**src/rtl/jt900h_eacalc.sv**
```systemverilog
// jt900h_eacalc - effective-address calculator for TLCS-900H memory operands.
//
// Decodes the addressing byte(s) in the fetch window, drives the register-bank
// read selects, adds base + offset (or base - step for pre-decrement) modulo
// 2^AW, and presents the result on a valid/ack handshake.
//
// Ports
//   clk, rst, cen       clock, async active-high reset, clock enable
//   op, op_valid        fetch window (op[7:0] = mode byte) and request strobe
//   fetched             bytes consumed, pulsed for one cen cycle after decode
//   rdreg_sel, rdreg    base register select / value (read during RD)
//   rdaux_sel, rdaux    offset register select / value (r32+r8/r16 only)
//   reg_step            step size code (0=1, 1=2, 2=4 bytes)
//   reg_inc, reg_dec    one-cen pulses to update the base register on accept
//   ea_valid, ea_ack, ea  result handshake
//   err                 one-cen pulse for an unsupported mode byte
//
// state | meaning
// ------+---------------------------------------------------------------
// IDLE  | waiting for op_valid; decode the mode byte and latch selects
// RD    | register bank output valid; form ea
// DONE  | ea_valid high until ea_ack (or abort when op_valid drops)
module jt900h_eacalc #(
    parameter int         AW      = 24,
    parameter logic [7:0] NULLREG = 8'h40,
    parameter logic [7:0] XBASE   = 8'he0
) (
    input  logic          clk,
    input  logic          rst,
    input  logic          cen,
    input  logic [31:0]   op,
    input  logic          op_valid,
    output logic [2:0]    fetched,
    output logic [7:0]    rdreg_sel,
    input  logic [31:0]   rdreg,
    output logic [7:0]    rdaux_sel,
    input  logic [15:0]   rdaux,
    output logic [1:0]    reg_step,
    output logic          reg_inc,
    output logic          reg_dec,
    output logic          ea_valid,
    input  logic          ea_ack,
    output logic [AW-1:0] ea,
    output logic          err
);

    typedef enum logic [1:0] {S_IDLE, S_RD, S_DONE} state_t;

    state_t        state_q, state_d;
    logic [2:0]    fetched_q, fetched_d;
    logic [7:0]    rdreg_sel_q, rdreg_sel_d;
    logic [7:0]    rdaux_sel_q, rdaux_sel_d;
    logic [1:0]    reg_step_q, reg_step_d;
    logic          reg_inc_q, reg_inc_d;
    logic          reg_dec_q, reg_dec_d;
    logic          ea_valid_q, ea_valid_d;
    logic [AW-1:0] ea_q, ea_d;
    logic          err_q, err_d;
    logic [AW-1:0] off_q, off_d;
    logic          use_aux_q, use_aux_d;
    logic          aux_wide_q, aux_wide_d;
    logic          inc_mode_q, inc_mode_d;
    logic          dec_mode_q, dec_mode_d;

    // Combinational decode of the current fetch window
    logic          dec_ok;
    logic [2:0]    dec_len;
    logic [7:0]    dec_base;
    logic [7:0]    dec_aux;
    logic [AW-1:0] dec_off;
    logic [1:0]    dec_step;
    logic          dec_use_aux;
    logic          dec_inc;
    logic          dec_dec;
    logic [7:0]    r32_base;
    logic [AW-1:0] rd_off;

    // Mode byte bits 7 and 5:4 do not take part in operand decoding
    logic unused_bits;
    assign unused_bits = &{1'b0, op[7], op[5:4], rdreg};

    assign r32_base = {op[15:10], 2'b00};

    always_comb begin
        dec_ok      = 1'b1;
        dec_len     = 3'd1;
        dec_base    = NULLREG;
        dec_aux     = NULLREG;
        dec_off     = '0;
        dec_step    = 2'd0;
        dec_use_aux = 1'b0;
        dec_inc     = 1'b0;
        dec_dec     = 1'b0;
        if (!op[6]) begin
            dec_base = XBASE + {3'b000, op[2:0], 2'b00};
            if (op[3]) begin
                dec_off = AW'($signed(op[15:8]));
                dec_len = 3'd2;
            end
        end else begin
            case (op[3:0])
                4'h0: begin dec_off = AW'(op[15:8]); dec_len = 3'd2; end
                4'h1: begin dec_off = AW'(op[23:8]); dec_len = 3'd3; end
                4'h2: begin dec_off = AW'(op[31:8]); dec_len = 3'd4; end
                4'h3: begin
                    case (op[9:8])
                        2'd0: begin dec_base = r32_base; dec_len = 3'd2; end
                        2'd1: begin
                            dec_base = r32_base;
                            dec_off  = AW'($signed(op[31:16]));
                            dec_len  = 3'd4;
                        end
                        2'd3: begin
                            dec_base    = op[23:16];
                            dec_aux     = op[31:24];
                            dec_use_aux = 1'b1;
                            dec_len     = 3'd4;
                        end
                        default: dec_ok = 1'b0;
                    endcase
                end
                4'h4, 4'h5: begin
                    dec_base = r32_base;
                    dec_step = op[9:8];
                    dec_len  = 3'd2;
                    dec_ok   = (op[9:8] != 2'd3);
                    dec_dec  = ~op[0];
                    dec_inc  = op[0];
                    // pre-decrement folds into the common add as a negative offset
                    if (!op[0]) dec_off = -(AW'(1) << op[9:8]);
                end
                default: dec_ok = 1'b0;
            endcase
        end
    end

    // The aux register is only readable in RD, so its extension happens there
    assign rd_off = !use_aux_q ? off_q :
                    aux_wide_q ? AW'($signed(rdaux)) : AW'($signed(rdaux[7:0]));

    always_comb begin
        state_d     = state_q;
        fetched_d   = 3'd0;
        rdreg_sel_d = rdreg_sel_q;
        rdaux_sel_d = rdaux_sel_q;
        reg_step_d  = reg_step_q;
        reg_inc_d   = 1'b0;
        reg_dec_d   = 1'b0;
        ea_valid_d  = ea_valid_q;
        ea_d        = ea_q;
        err_d       = 1'b0;
        off_d       = off_q;
        use_aux_d   = use_aux_q;
        aux_wide_d  = aux_wide_q;
        inc_mode_d  = inc_mode_q;
        dec_mode_d  = dec_mode_q;
        case (state_q)
            S_IDLE: begin
                if (op_valid) begin
                    if (dec_ok) begin
                        fetched_d   = dec_len;
                        rdreg_sel_d = dec_base;
                        rdaux_sel_d = dec_aux;
                        reg_step_d  = dec_step;
                        off_d       = dec_off;
                        use_aux_d   = dec_use_aux;
                        aux_wide_d  = op[10];
                        inc_mode_d  = dec_inc;
                        dec_mode_d  = dec_dec;
                        state_d     = S_RD;
                    end else begin
                        err_d = 1'b1;
                    end
                end
            end
            S_RD: begin
                if (!op_valid) begin
                    state_d = S_IDLE;
                end else begin
                    ea_d       = rdreg[AW-1:0] + rd_off;
                    ea_valid_d = 1'b1;
                    state_d    = S_DONE;
                end
            end
            S_DONE: begin
                // an abort wins over a simultaneous ack: no register update
                if (!op_valid) begin
                    ea_valid_d = 1'b0;
                    state_d    = S_IDLE;
                end else if (ea_ack) begin
                    ea_valid_d = 1'b0;
                    reg_inc_d  = inc_mode_q;
                    reg_dec_d  = dec_mode_q;
                    state_d    = S_IDLE;
                end
            end
            default: begin
                ea_valid_d = 1'b0;
                state_d    = S_IDLE;
            end
        endcase
    end

    always_ff @(posedge clk or posedge rst) begin
        if (rst) begin
            state_q     <= S_IDLE;
            fetched_q   <= 3'd0;
            rdreg_sel_q <= NULLREG;
            rdaux_sel_q <= NULLREG;
            reg_step_q  <= 2'd0;
            reg_inc_q   <= 1'b0;
            reg_dec_q   <= 1'b0;
            ea_valid_q  <= 1'b0;
            ea_q        <= '0;
            err_q       <= 1'b0;
            off_q       <= '0;
            use_aux_q   <= 1'b0;
            aux_wide_q  <= 1'b0;
            inc_mode_q  <= 1'b0;
            dec_mode_q  <= 1'b0;
        end else if (cen) begin
            state_q     <= state_d;
            fetched_q   <= fetched_d;
            rdreg_sel_q <= rdreg_sel_d;
            rdaux_sel_q <= rdaux_sel_d;
            reg_step_q  <= reg_step_d;
            reg_inc_q   <= reg_inc_d;
            reg_dec_q   <= reg_dec_d;
            ea_valid_q  <= ea_valid_d;
            ea_q        <= ea_d;
            err_q       <= err_d;
            off_q       <= off_d;
            use_aux_q   <= use_aux_d;
            aux_wide_q  <= aux_wide_d;
            inc_mode_q  <= inc_mode_d;
            dec_mode_q  <= dec_mode_d;
        end
    end

    assign fetched   = fetched_q;
    assign rdreg_sel = rdreg_sel_q;
    assign rdaux_sel = rdaux_sel_q;
    assign reg_step  = reg_step_q;
    assign reg_inc   = reg_inc_q;
    assign reg_dec   = reg_dec_q;
    assign ea_valid  = ea_valid_q;
    assign ea        = ea_q;
    assign err       = err_q;

endmodule

```
**config.mk**
```make
export PLATFORM = asap7
export DESIGN_NAME = jt900h_eacalc
export DESIGN_NICKNAME = d
export VERILOG_FILES = /design/src/rtl/jt900h_eacalc.sv
export SDC_FILE = /design/constraint.sdc
export NUM_CORES = 1
export LEC_CHECK = 0
export ABC_CLOCK_PERIOD_IN_PS = 650
export BUFFER_PORTS_ARGS = -buffer_cell BUFx2_ASAP7_75t_R
export CAP_MARGIN = 20
export CELL_PAD_IN_SITES_DETAIL_PLACEMENT = 1
export CELL_PAD_IN_SITES_GLOBAL_PLACEMENT = 1
export CORE_ASPECT_RATIO = 0.8
export CORE_MARGIN = 1
export CORE_UTILIZATION = 45
export CORNER = TC
export DETAILED_ROUTE_END_ITERATION = 6
export GPL_TIMING_DRIVEN = 1
export HOLD_SLACK_MARGIN = 2.0
export PLACE_DENSITY_LB_ADDON = 0.1
export SYNTH_ARGS = -nofsm -noshare
export SYNTH_HDL_FRONTEND = slang
export SYNTH_SLANG_ARGS = --single-unit
```
**constraint.sdc**
```tcl
# times in ps, capacitances in fF
create_clock -name clk -period 650 [get_ports clk]
set_input_delay 65 -clock clk [delete_from_list [all_inputs] [get_ports clk]]
set_output_delay 65 -clock clk [all_outputs]
set_load 2 [all_outputs]
```
Word-level counts from Yosys, hierarchy flattened
Index checks and enable logic that the tools add are counted.
{"block": "classes", "bitwise_logic": 2, "muxes": 51, "n_addsub": 3, "n_reduce_logical": 13, "eq_ne": 14, "shift": 1}
{"cell": "2-to-1 mux 24 bit", "count": 6}
{"cell": "case mux 24 bit (5 select lines)", "count": 1}
{"cell": "2-to-1 mux 8 bit", "count": 4}
{"cell": "case mux 8 bit (2 select lines)", "count": 2}
{"cell": "adder 24 bit", "count": 1}
{"cell": "negation 24 bit", "count": 1}
{"cell": "left shift 1 x 2 -> 24 bit, first input constant", "count": 1}
{"cell": "2-to-1 mux 1 bit", "count": 21}
{"cell": "2-to-1 mux 2 bit", "count": 8}
{"cell": "2-to-1 mux 3 bit", "count": 4}
{"cell": "case mux 3 bit (4 select lines)", "count": 1}
{"cell": "AND reduction 4 bit", "count": 3}
{"cell": "OR reduction 3 bit", "count": 3}
{"cell": "== test 4 x 2 -> 1 bit, second input constant", "count": 2}
{"cell": "== test 4 x 3 -> 1 bit, second input constant", "count": 2}
{"cell": "inequality test 2 bit, second input constant", "count": 4}
{"cell": "adder 6 x 6 -> 7 bit, first input constant", "count": 1}
{"cell": "case mux 1 bit (3 select lines)", "count": 2}
{"cell": "case mux 2 bit (3 select lines)", "count": 1}
{"cell": "case mux 3 bit (2 select lines)", "count": 1}
{"cell": "OR reduction 2 bit", "count": 3}
{"cell": "== test 2 x 1 -> 1 bit, second input constant", "count": 2}
{"cell": "== test 2 bit, second input constant", "count": 2}
{"cell": "== test 4 x 1 -> 1 bit, second input constant", "count": 1}
{"cell": "other kinds (5)", "count": 7}
{"block": "totals", "inputBits": 85, "regBits": 79, "out_inout_bits": 49, "wordCells": 99}

Logic depth before layout (Yosys ltp)
Gate-level depths: netlist (run 1).
{"block": "logic_depth", "depth_word": 8, "ltp_mapped": 14, "mapped_depth_nobuf": 12}

Worst setup path after synthesis (run 1)
OpenSTA, ideal clock, no wires.
{"block": "synth_path", "path_kind": "register to register", "start": "register use_aux_q", "end": "register ea_q[22] (netlist: ea[22])", "arrival_time_ps": 454.8, "path_stages_with_launch": 15, "setup_ps": 19.6, "t_required_ps": 630.4, "period_less_slack_ps": 474.3, "path_buffers": 2, "slack_ps": 175.7, "path_cell_list": "DFFASRHQNx1 > INVx3 > BUFx2 > AND2x2 > OA21x2 > INVx1 > FAx1 > OA31x2 > OA33x2 > AND5x1 > OA31x2 > AO21x1 > BUFx2 > AO211x2 > OA211x2"}
{"block": "synth_via", "elab_chain_cells": 2}
{"element": "from (decl)", "line_no": "60", "rtl": "logic use_aux_q, use_aux_d;"}
{"element": "from (signal assigned)", "line_no": "233", "rtl": "use_aux_q <= use_aux_d;"}
{"element": "2-to-1 mux 24 bit", "line_no": "138", "rtl": "assign rd_off = !use_aux_q ? off_q :"}
{"element": "adder 24 bit", "line_no": "180", "rtl": "ea_d = rdreg[AW-1:0] + rd_off;"}
{"element": "to (signal assigned)", "line_no": "214", "rtl": "ea_q <= '0;"}
{"element": "to (signal assigned)", "line_no": "230", "rtl": "ea_q <= ea_d;"}
{"element": "to (decl)", "line_no": "57", "rtl": "logic [AW-1:0] ea_q, ea_d;"}
No other way between the ends.
A chain may end at the register's enable or synchronous reset.

Final worst setup path (run 1)
Ends and elaborated chain as after synthesis.

==> out/results.ini, run 1 <==
[synthesis]
ys_ff_latch=79
synth_xor_area_frac=0.0546
synth_cell_types=41
yosys.area.top_type=DFFASRHQNx1
synth_compound_area_frac=0.323
synth-simple-area-share=0.196
synth-seq-area-share=0.329
synth_comb_area_leader=compound AO/OA/AOI/OAI gates
synth_area_um2=91.1
synth_area_leaders=DFFASRHQNx1 33%, AO21x1 8.9%, OA21x2 6.6%
ys.flop_type=DFFASRHQNx1
synth.top_cell.area_share=0.329
avgSynthCellArea_um2=0.128
netlist_instances=712
synth_fa_ha_area_frac=0.0195
synthArstFlopShare=1.00
synth-warning-count=1

[timing]
timing.fmax_ghz=1.86
setup_violations=0
rsz0062_at_grt=no
period_needed_ps=537
tns_ps=0
relSlewSlack=0.303
skew_ps=4.39
report.final.slew_viol_count=0
layout_setup_ws_ps=113
tightest_slew_ps=223
period_share=0.827
hold_violations=0

[pwr]
pwr-share-seq=0.297
switchingPower_uw=279
p_sw_frac=0.398
power_density_nw_per_um2=6630
p_int_uw=422
vdd_drop_max_mv=2.70
combPwrFrac=0.564
p_clk_frac=0.140
p_leak_uw=0.0745

[setup_path]
slowest_delay_ps=70
slowest_stage=DFFASRHQNx1
critPathKind=flop to flop
path_depth=12
cp_cell_sequence=BUFx3, AND2x2, AO21x1, INVx1, FAx1, OA31x2, OA33x2, AND5x1, OA31x2, AO21x1, AO211x2, OA211x2
critPathTopFamily=compound AO/OA/AOI/OAI gates
end_kind=flop
required_ps=700
critPathBufInv=2
critical_path_peak_fanout=41
worst_setup_path_start_kind=flop
reg2reg_depth=12
worstPathArrival_ps=587

[floorplan]
die_area_um2=264
dieWidth_um=17.9
ios=134
core-area_um2=197
start_util=0.462
die_h_um=14.7
rows=46

[final_layout]
fin_nets=977
drive_gt1_frac=0.386
fin_util=0.537
area_growth_pct=16.1
fillerInstances=1461
antenna_cells=0

[clocking]
cts_root_buf=BUFx4
postCtsSetupBuffers=0
clock_latency_ps=67
clk_pin_slew_ps=29
hold_buffers=0
cts_tree=done
cts_resized=0
cts.sinks=79
cts_buffers=9
htree_levels=3
cts_max_path_buffers=2

[drt]
first_iter_violations=194
vias=7501
drc_errors=0
drt_first_pass_iters=4
viasPerCell=7.59
ant_nets=0
wire_per_inst_um=2.33
wl_mm=2.30

[outcome]
status=completed

[placement]
pre_cts_ws_ps=124
dp_hpwl_mm=1.82
gp_congestion=0.583
port_buffers=122

[min_path]
hold_class=primary input to flop
whs_path_depth=2

[run]
maxCapViolCount=0

[global_routing]
grt-ovfl-total=0
grt_pass1_vias=7085
grt_pass1_wl_mm=3.59
grt_max_degree=48
track_usage=0.106

-- metrics by stage --
| step | instances | instance area [um2] | hold slack, ps | total power (uW) |
|---|---|---|---|---|
| 2_1_floorplan | 790 | 94.6 | 54.0 | 533 |
| 3_3_place_gp | 972 | 104 | 55.9 | 601 |
| 3_5_place_dp | 972 | 104 | 57.8 | 607 |
| 4_1_cts | 988 | 106 | 14.7 | 704 |
| 5_1_grt | 988 | 106 | 12.9 | 729 |
| 6_report | 988 | 106 | 16.8 | 701 |
-- worst paths after layout --
| path | slack [ps] | from | to |
|---|---|---|---|
| setup / recovery | 113 | use_aux_q | ea[22] |
| hold / removal | 17 | op[31] | rdaux_sel[7] |
| setup reg to reg | 113 | use_aux_q | ea[22] |
| hold reg to reg | 56 | err | err |
| max in group asynchronous | 466 | rst | ea[22] |
| min in group asynchronous | 41 | rst | ea[2] |
-- state kept, by name, indices dropped and copies added (netlist names) --
register and flops:
use_aux_q 1, err 1, off_q 24, rdreg_sel 8
inc_mode_q 1, ea 24, ea_valid 1, reg_step 2
state_q 2, rdaux_sel 8, aux_wide_q 1, fetched 3
reg_inc 1, dec_mode_q 1, reg_dec 1
-- synthesized netlist by cell type (all sizes together), types with 2 or more instances --
master and number:
XNOR2 13, AOI211 4, OA21 59, DFFASRHQN 79, OA31 2, OA211 25, AOI22 2, OAI22 4
BUF 36, AND2 47, AOI221 3, OR2 16, NOR2 9, OR4 9, NAND2 40, AO221 24
INV 100, OR5 2, AO22 13, AO31 3, AO21 93, OR3 19, AND3 26, OAI21 8
AOI21 5, AND4 12, MAJ 12, NAND3 7, XOR2 18, AND5 4, AO211 4, AO32 8
-- layout make-up --
class	instances	area [um2]	share of cell area
Timing Repair Buffer	126	9.30	0.0879
Clock buffer	10	1.12	0.0106
Multi-Input combinational cell	496	54.0	0.511
Sequential cell	79	29.9	0.283
Inverter	100	4.42	0.0418
Clock inverter	6	0.831	0.00786
Tie cell	79	3.46	0.0327
Tap cell	92	2.68	0.0254
-- cells in the final DEF (no fill, tap or decap), types with 5 or more instances in the layout --
master and instances:
OAI21x1 8, NAND2x1 40, BUFx2 122, AO22x1 13, OR2x2 16, MAJx2 12
AOI21x1 5, AND2x2 47, XOR2x2 18, OR3x1 19, OA211x2 25, XNOR2x2 13
AO221x1 24, AND3x1 26, DFFASRHQNx1 79, AND4x1 12, NOR2x1 9, TIEHIx1 79
INVx1 98, OA21x2 59, BUFx4 9, AO21x1 93, NAND3x1 7, OR4x1 9
AO32x1 8
-- cell families after synthesis --
family          Yosys count
flops                    79
other cells               1
simple gates            192
xor+xnor                 31
fa+ha+maj                13
compound gates          260
buf+inv                 136
-- routing by layer --
metal	routed length (um)	global-route usage	vias to the layer above
M2	942	0.263	4181
M1	-	-	2798
M5	68	0.0250	0
M4	251	0.0338	73
M6	0	0	0
M3	1040	0.197	449
M7	0	0	-
-- power groups by stage --
stage          logic (uW)  registers [uW]  clock network (uW)
6_report              395             208                97.9
5_1_grt               415             211                 103
4_1_cts               396             208                99.5
3_5_place_dp          395             212                   0
3_3_place_gp          390             212                   0
2_1_floorplan         325             209                   0
-- worst register-to-register path: cells and delay by family (launching register included) --
| family | cells | stage delay, ps |
|---|---|---|
| buf+inv | 2 | 75 |
| compound gates | 7 | 248 |
| fa+ha+maj | 1 | 32 |
| simple gates | 2 | 94 |
| flops | 1 | 70 |
No activity file was read; power rests on OpenSTA's default activity.
==> run 2: changes to the inputs <==
--- a/config.mk
+++ b/config.mk
@@ -5,7 +5,7 @@
 export SDC_FILE = /design/constraint.sdc
 export NUM_CORES = 1
 export LEC_CHECK = 0
-export ABC_CLOCK_PERIOD_IN_PS = 650
+export ABC_CLOCK_PERIOD_IN_PS = 510
 export BUFFER_PORTS_ARGS = -buffer_cell BUFx2_ASAP7_75t_R
 export CAP_MARGIN = 20
 export CELL_PAD_IN_SITES_DETAIL_PLACEMENT = 1
==> constraint.sdc (replaced) <==
# times in ps, capacitances in fF
create_clock -name clk -period 510 [get_ports clk]
set_input_delay 51 -clock clk [delete_from_list [all_inputs] [get_ports clk]]
set_output_delay 51 -clock clk [all_outputs]
set_load 2 [all_outputs]
==> run 2 against run 1 <==
Net effect:
- critical endpoint unchanged
- non-clock buffer count grew 5
- core utilization about the same
- final cell count rose by 0.40%
- via count up 0.80%
- global-route usage increased by 0.15 points
- combinational power up 28%
==> out/results.ini, run 2 (synthesis gave the netlist of run 1 again) <==
[pwr]
vdd_drop_max_mv=3.70
switchingPower_uw=348
pwr-share-seq=0.301
p_sw_frac=0.394
power_density_nw_per_um2=8360
p_leak_uw=0.0747
p_clk_frac=0.129
combPwrFrac=0.571
total_power_uw=884
p_int_uw=536

[setup_path]
critical_path_peak_fanout=9
timing.reg2reg.setup_slack_ps=33
worst_setup_path_start_kind=flop
crit_start=use_aux_q
reg2reg_depth=12
timing.rr.start=use_aux_q
critPathKind=flop to flop
end_kind=flop
worstPathArrival_ps=526
rr_endpoint=ea[22]
required_ps=559

[placement]
pre_cts_ws_ps=38.8
gp_congestion=0.580
port_buffers=122
dp_hpwl_mm=1.86

[timing]
skew_ps=5.02
period_needed_ps=477
layout_setup_ws_ps=32.8
period_share=0.936
tightest_slew_ps=200
relSlewSlack=0.376
report.final.slew_viol_count=0
timing.fmax_ghz=2.10
hold_violations=0
whs_ps=6.10
tns_ps=0
setup_violations=0
rsz0062_at_grt=no

[global_routing]
track_usage=0.107
grt-ovfl-total=0
grt_max_degree=41
grt_pass1_wl_mm=3.63
grt_pass1_vias=7055

[clocking]
clock_latency_ps=66
postCtsSetupBuffers=0
clk_pin_slew_ps=26
htree_levels=3
cts_resized=0
cts.sinks=79
cts_root_buf=BUFx4
cts_tree=done
cts_buffers=9
cts_max_path_buffers=2

[drt]
drc_errors=0
viasPerCell=7.62
first_iter_violations=157
wl_mm=2.34
ant_nets=0
drt_first_pass_iters=4
vias=7561
wire_per_inst_um=2.36

[final_layout]
drive_gt1_frac=0.389
layout_commonest_cell=BUFx2
fillerInstances=1450
area_growth_pct=16.0
antenna_cells=0
fin_util=0.536
fin_nets=982
final_cell_mix=124 x BUFx2, 98 x INVx1, 93 x AO21x1

[floorplan]
rows=46
ios=134
die_h_um=14.7
die_area_um2=264
dieWidth_um=17.9
core-area_um2=197
start_util=0.462

[min_path]
hold_class=primary input to flop
whs_path_depth=2
min_to=rdaux_sel[2]
min_from=op[26]

[outcome]
status=completed

[run]
maxCapViolCount=0

## run 2: critical path: stages, from the launching register on
cell	delay, ps
DFFASRHQNx1	75
INVx3	23
AND2x2	24
OA21x2	23
INVx1	12
FAx1	29
OA31x2	36
OA33x2	29
AND5x1	47
OA31x2	37
AO21x1	49
AO211x2	46
OA211x2	27
## run 2: worst max-delay path by stage
stage,to,slack (ps),cells after the start
6_report,ea[22],33,12
5_1_grt,ea[22],17,12
4_1_cts,ea[22],34,12
3_5_place_dp,ea[22],39,12
3_3_place_gp,ea[22],43,12
2_1_floorplan,ea[22],36,14
## run 2: metal layers
layer | track usage | routed length, um
M7 | 0 | 0
M6 | 0 | 0
M5 | 0.0217 | 63
M4 | 0.0316 | 268
M3 | 0.205 | 1070
M2 | 0.266 | 939
## run 2: area by class of cell
cell class,instances,area (um2),area share
tap,92,2.68,0.0254
clock inverter,4,0.379,0.00358
tie,79,3.46,0.0327
clock buffer,11,1.17,0.0110
timing repair buffer,131,9.67,0.0914
sequential,79,29.9,0.283
inverter,100,4.42,0.0418
multi-input combinational,496,54.0,0.511
## run 2: timing repair
item / CTS / global route
setup endpoints to repair: 0 / 0
hold buffers: 1 / 0
hold endpoints to repair: 1 / 0
## run 2: power by group through the flow
| stage | logic [uW] | registers, uW | clock network, uW |
|---|---|---|---|
| 6_report | 504 | 266 | 114 |
| 5_1_grt | 530 | 269 | 121 |
| 4_1_cts | 506 | 266 | 116 |
| 3_5_place_dp | 504 | 271 | 0 |
| 3_3_place_gp | 498 | 270 | 0 |
| 2_1_floorplan | 414 | 266 | 0 |
## run 2: metrics by stage
stage	area [um2]	instances
global route	106	992
global placement	104	976
finish	106	992
floorplan	94.6	790
detailed placement	104	976
CTS	106	992
==> run 3: changes to the inputs <==
--- a/config.mk
+++ b/config.mk
@@ -5,6 +5,7 @@
 export SDC_FILE = /design/constraint.sdc
 export NUM_CORES = 1
 export LEC_CHECK = 0
+export ABC_AREA = 1
 export ABC_CLOCK_PERIOD_IN_PS = 510
 export BUFFER_PORTS_ARGS = -buffer_cell BUFx2_ASAP7_75t_R
 export CAP_MARGIN = 20
==> run 3 against run 2 <==
Net effect:
- sequential power down 5%
- critical endpoint is now ea[23]
- worst setup slack better by 49 ps
- register-to-register slack better by 49 ps
- core utilization down 1.4 points
- sequential cell count unchanged
- via count up 9.5%
- final cell count up 18%
- clock-buffer cell count down 1
- highest routed layer unchanged
- power up 8.0%
- critical path depth up 1
- design area up 13%
- combinational power up 16%
==> out/results.ini, run 3 <==
[outcome]
status=completed

[setup_path]
cpMostUsedCell=NAND2x1
path_depth=13
rr_endpoint=ea[23]
end_kind=flop
endpoint=ea[23]
critPathBufInv=2
slowest_stage=DFFASRHQNx1
required_ps=559
worstPathArrival_ps=477
reg2reg_depth=13
critPathTopFamily=simple AND/OR/NAND/NOR gates
timing.rr.start=aux_wide_q
crit_start=aux_wide_q
critPathKind=flop to flop
cp_cell_sequence=INVx3, NAND2x1, AOI21x1, NOR3x1, NOR2x1, NAND2x1, NOR2x1, NAND2x1, INVx1, OAI21x1, AOI21x1, OAI21x1, NAND2x1
critical_path_peak_fanout=9
worst_setup_path_start_kind=flop
slowest_delay_ps=87
timing.reg2reg.setup_slack_ps=82

[floorplan]
ios=134
start_util=0.456
core-area_um2=229
die_h_um=15.6
dieWidth_um=19.0
rows=50
die_area_um2=297

[final_layout]
antenna_cells=0
layout_commonest_cell=INVx1
fin_util=0.522
drive_gt1_frac=0.218
final_cell_mix=158 x INVx1, 124 x BUFx2, 110 x NAND2x1
fin_nets=1152
area_growth_pct=14.5

[placement]
dp_hpwl_mm=2.08
pre_cts_ws_ps=81.2
gp_congestion=0.578
port_buffers=122

[drt]
vias=8281
first_iter_violations=223
wire_per_inst_um=2.17
viasPerCell=7.07
ant_nets=0
drt_first_pass_iters=4
wl_mm=2.54
drc_errors=0

[synthesis]
yosys.area.top_type=DFFASRHQNx1
synth-seq-area-share=0.287
synth_area_leaders=DFFASRHQNx1 29%, NAND2x1 9.2%, NOR2x1 8.0%
netlist_top_cells_count=159 x INVx1, 110 x NAND2x1, 95 x NOR2x1, 79 x DFFASRHQNx1, 69 x OAI21x1
synth.top_cell.area_share=0.287
synthMostInstantiatedCell=INVx1
synth-warning-count=1
netlist_instances=877
ys_ff_latch=79
ys.flop_type=DFFASRHQNx1
synthArstFlopShare=1.00
synth_cell_types=39
avgSynthCellArea_um2=0.119
synth_area_um2=104

[clocking]
clock_latency_ps=67
cts_max_path_buffers=2
hold_buffers=1
cts_resized=0
htree_levels=3
cts_tree=done
cts.sinks=79
clk_pin_slew_ps=27
cts_buffers=9
postCtsSetupBuffers=0
cts_root_buf=BUFx4

[pwr]
total_power_uw=955
p_leak_uw=0.0813
power_density_nw_per_um2=7980
vdd_drop_max_mv=1.81

[timing]
relSlewSlack=0.473
whs_ps=7.17
layout_setup_ws_ps=81.8
tns_ps=0
period_needed_ps=428
tightest_slew_ps=169
timing.fmax_ghz=2.34
rsz0062_at_grt=no
hold_violations=0
skew_ps=4.18
setup_violations=0
period_share=0.840
report.final.slew_viol_count=0

[global_routing]
grt_pass1_wl_mm=4.03
grt_pass1_vias=7808
grt_max_degree=46
track_usage=0.106
grt-ovfl-total=0

[run]
maxCapViolCount=0

[min_path]
hold_class=primary input to flop

[run 3: cell count changes after synthesis, sizes merged, moves of 25 or more]
cell and change:
AOI21 +63, AND2 -25, NAND2 +71, INV +63
OA21 -45, AO21 -27, NOR2 +89, OAI21 +61
[run 3: per-layer routing]
layer | global-route usage | wire length [um]
M2 | 0.266 | 1090
M3 | 0.200 | 1170
M4 | 0.0268 | 212
M5 | 0.0244 | 76
M6 | 0 | 0
M7 | 0 | 0
[run 3: layout make-up]
| class | count | area [um2] |
|---|---|---|
| clock buffer | 10 | 0.991 |
| clock inverter | 6 | 0.554 |
| fill | 1770 | 109 |
| inverter | 163 | 7.22 |
| multi-input combinational | 600 | 64.3 |
| sequential | 79 | 29.9 |
| tap | 100 | 2.92 |
| tie | 79 | 3.46 |
| timing repair buffer | 134 | 10.2 |
[run 3: worst min-delay path by stage]
stage | from | to | cells past startpoint
2_1_floorplan | cen | fetched[0] | 1
3_3_place_gp | reg_step[1] | reg_step[1] | 1
5_1_grt | op[13] | rdreg_sel[5] | 3
4_1_cts | op[13] | rdreg_sel[5] | 3
6_report | op[13] | rdreg_sel[5] | 3
3_5_place_dp | ea[4] | ea[4] | 1
[run 3: worst reg2reg max path: stages (launching register included)]
cell and delay, ps:
DFFASRHQNx1 87, INVx3 35, NAND2x1 16, AOI21x1 49
NOR3x1 37, NOR2x1 36, NAND2x1 29, NOR2x1 28
NAND2x1 18, INVx1 15, OAI21x1 13, AOI21x1 14
OAI21x1 14, NAND2x1 18
[run 3: cell families after synthesis]
family | count (synthesis) | share of synthesized area
xor gates and xnor gates | 28 | 0.0431
buffers and inverters | 197 | 0.0974
DFF | 79 | 0.287
and+or+nand+nor | 290 | 0.264
other | 1 | 0.000419
adders and majority gates | 2 | 0.00321
AOI/OAI and AO/OA | 280 | 0.305
[run 3: power breakdown]
| part | internal (uW) | switching [uW] | total (uW) |
|---|---|---|---|
| Sequential | 222 | 32.4 | 254 |
| Clock | 40.1 | 75.6 | 116 |
| Combinational | 238 | 347 | 584 |
[run 3: metrics by stage]
| step | area (um2) | cells |
|---|---|---|
| after floorplan | 108 | 955 |
| after global placement | 118 | 1153 |
| after detailed placement | 118 | 1154 |
| after CTS | 120 | 1171 |
| after global routing | 120 | 1171 |
| final | 120 | 1171 |
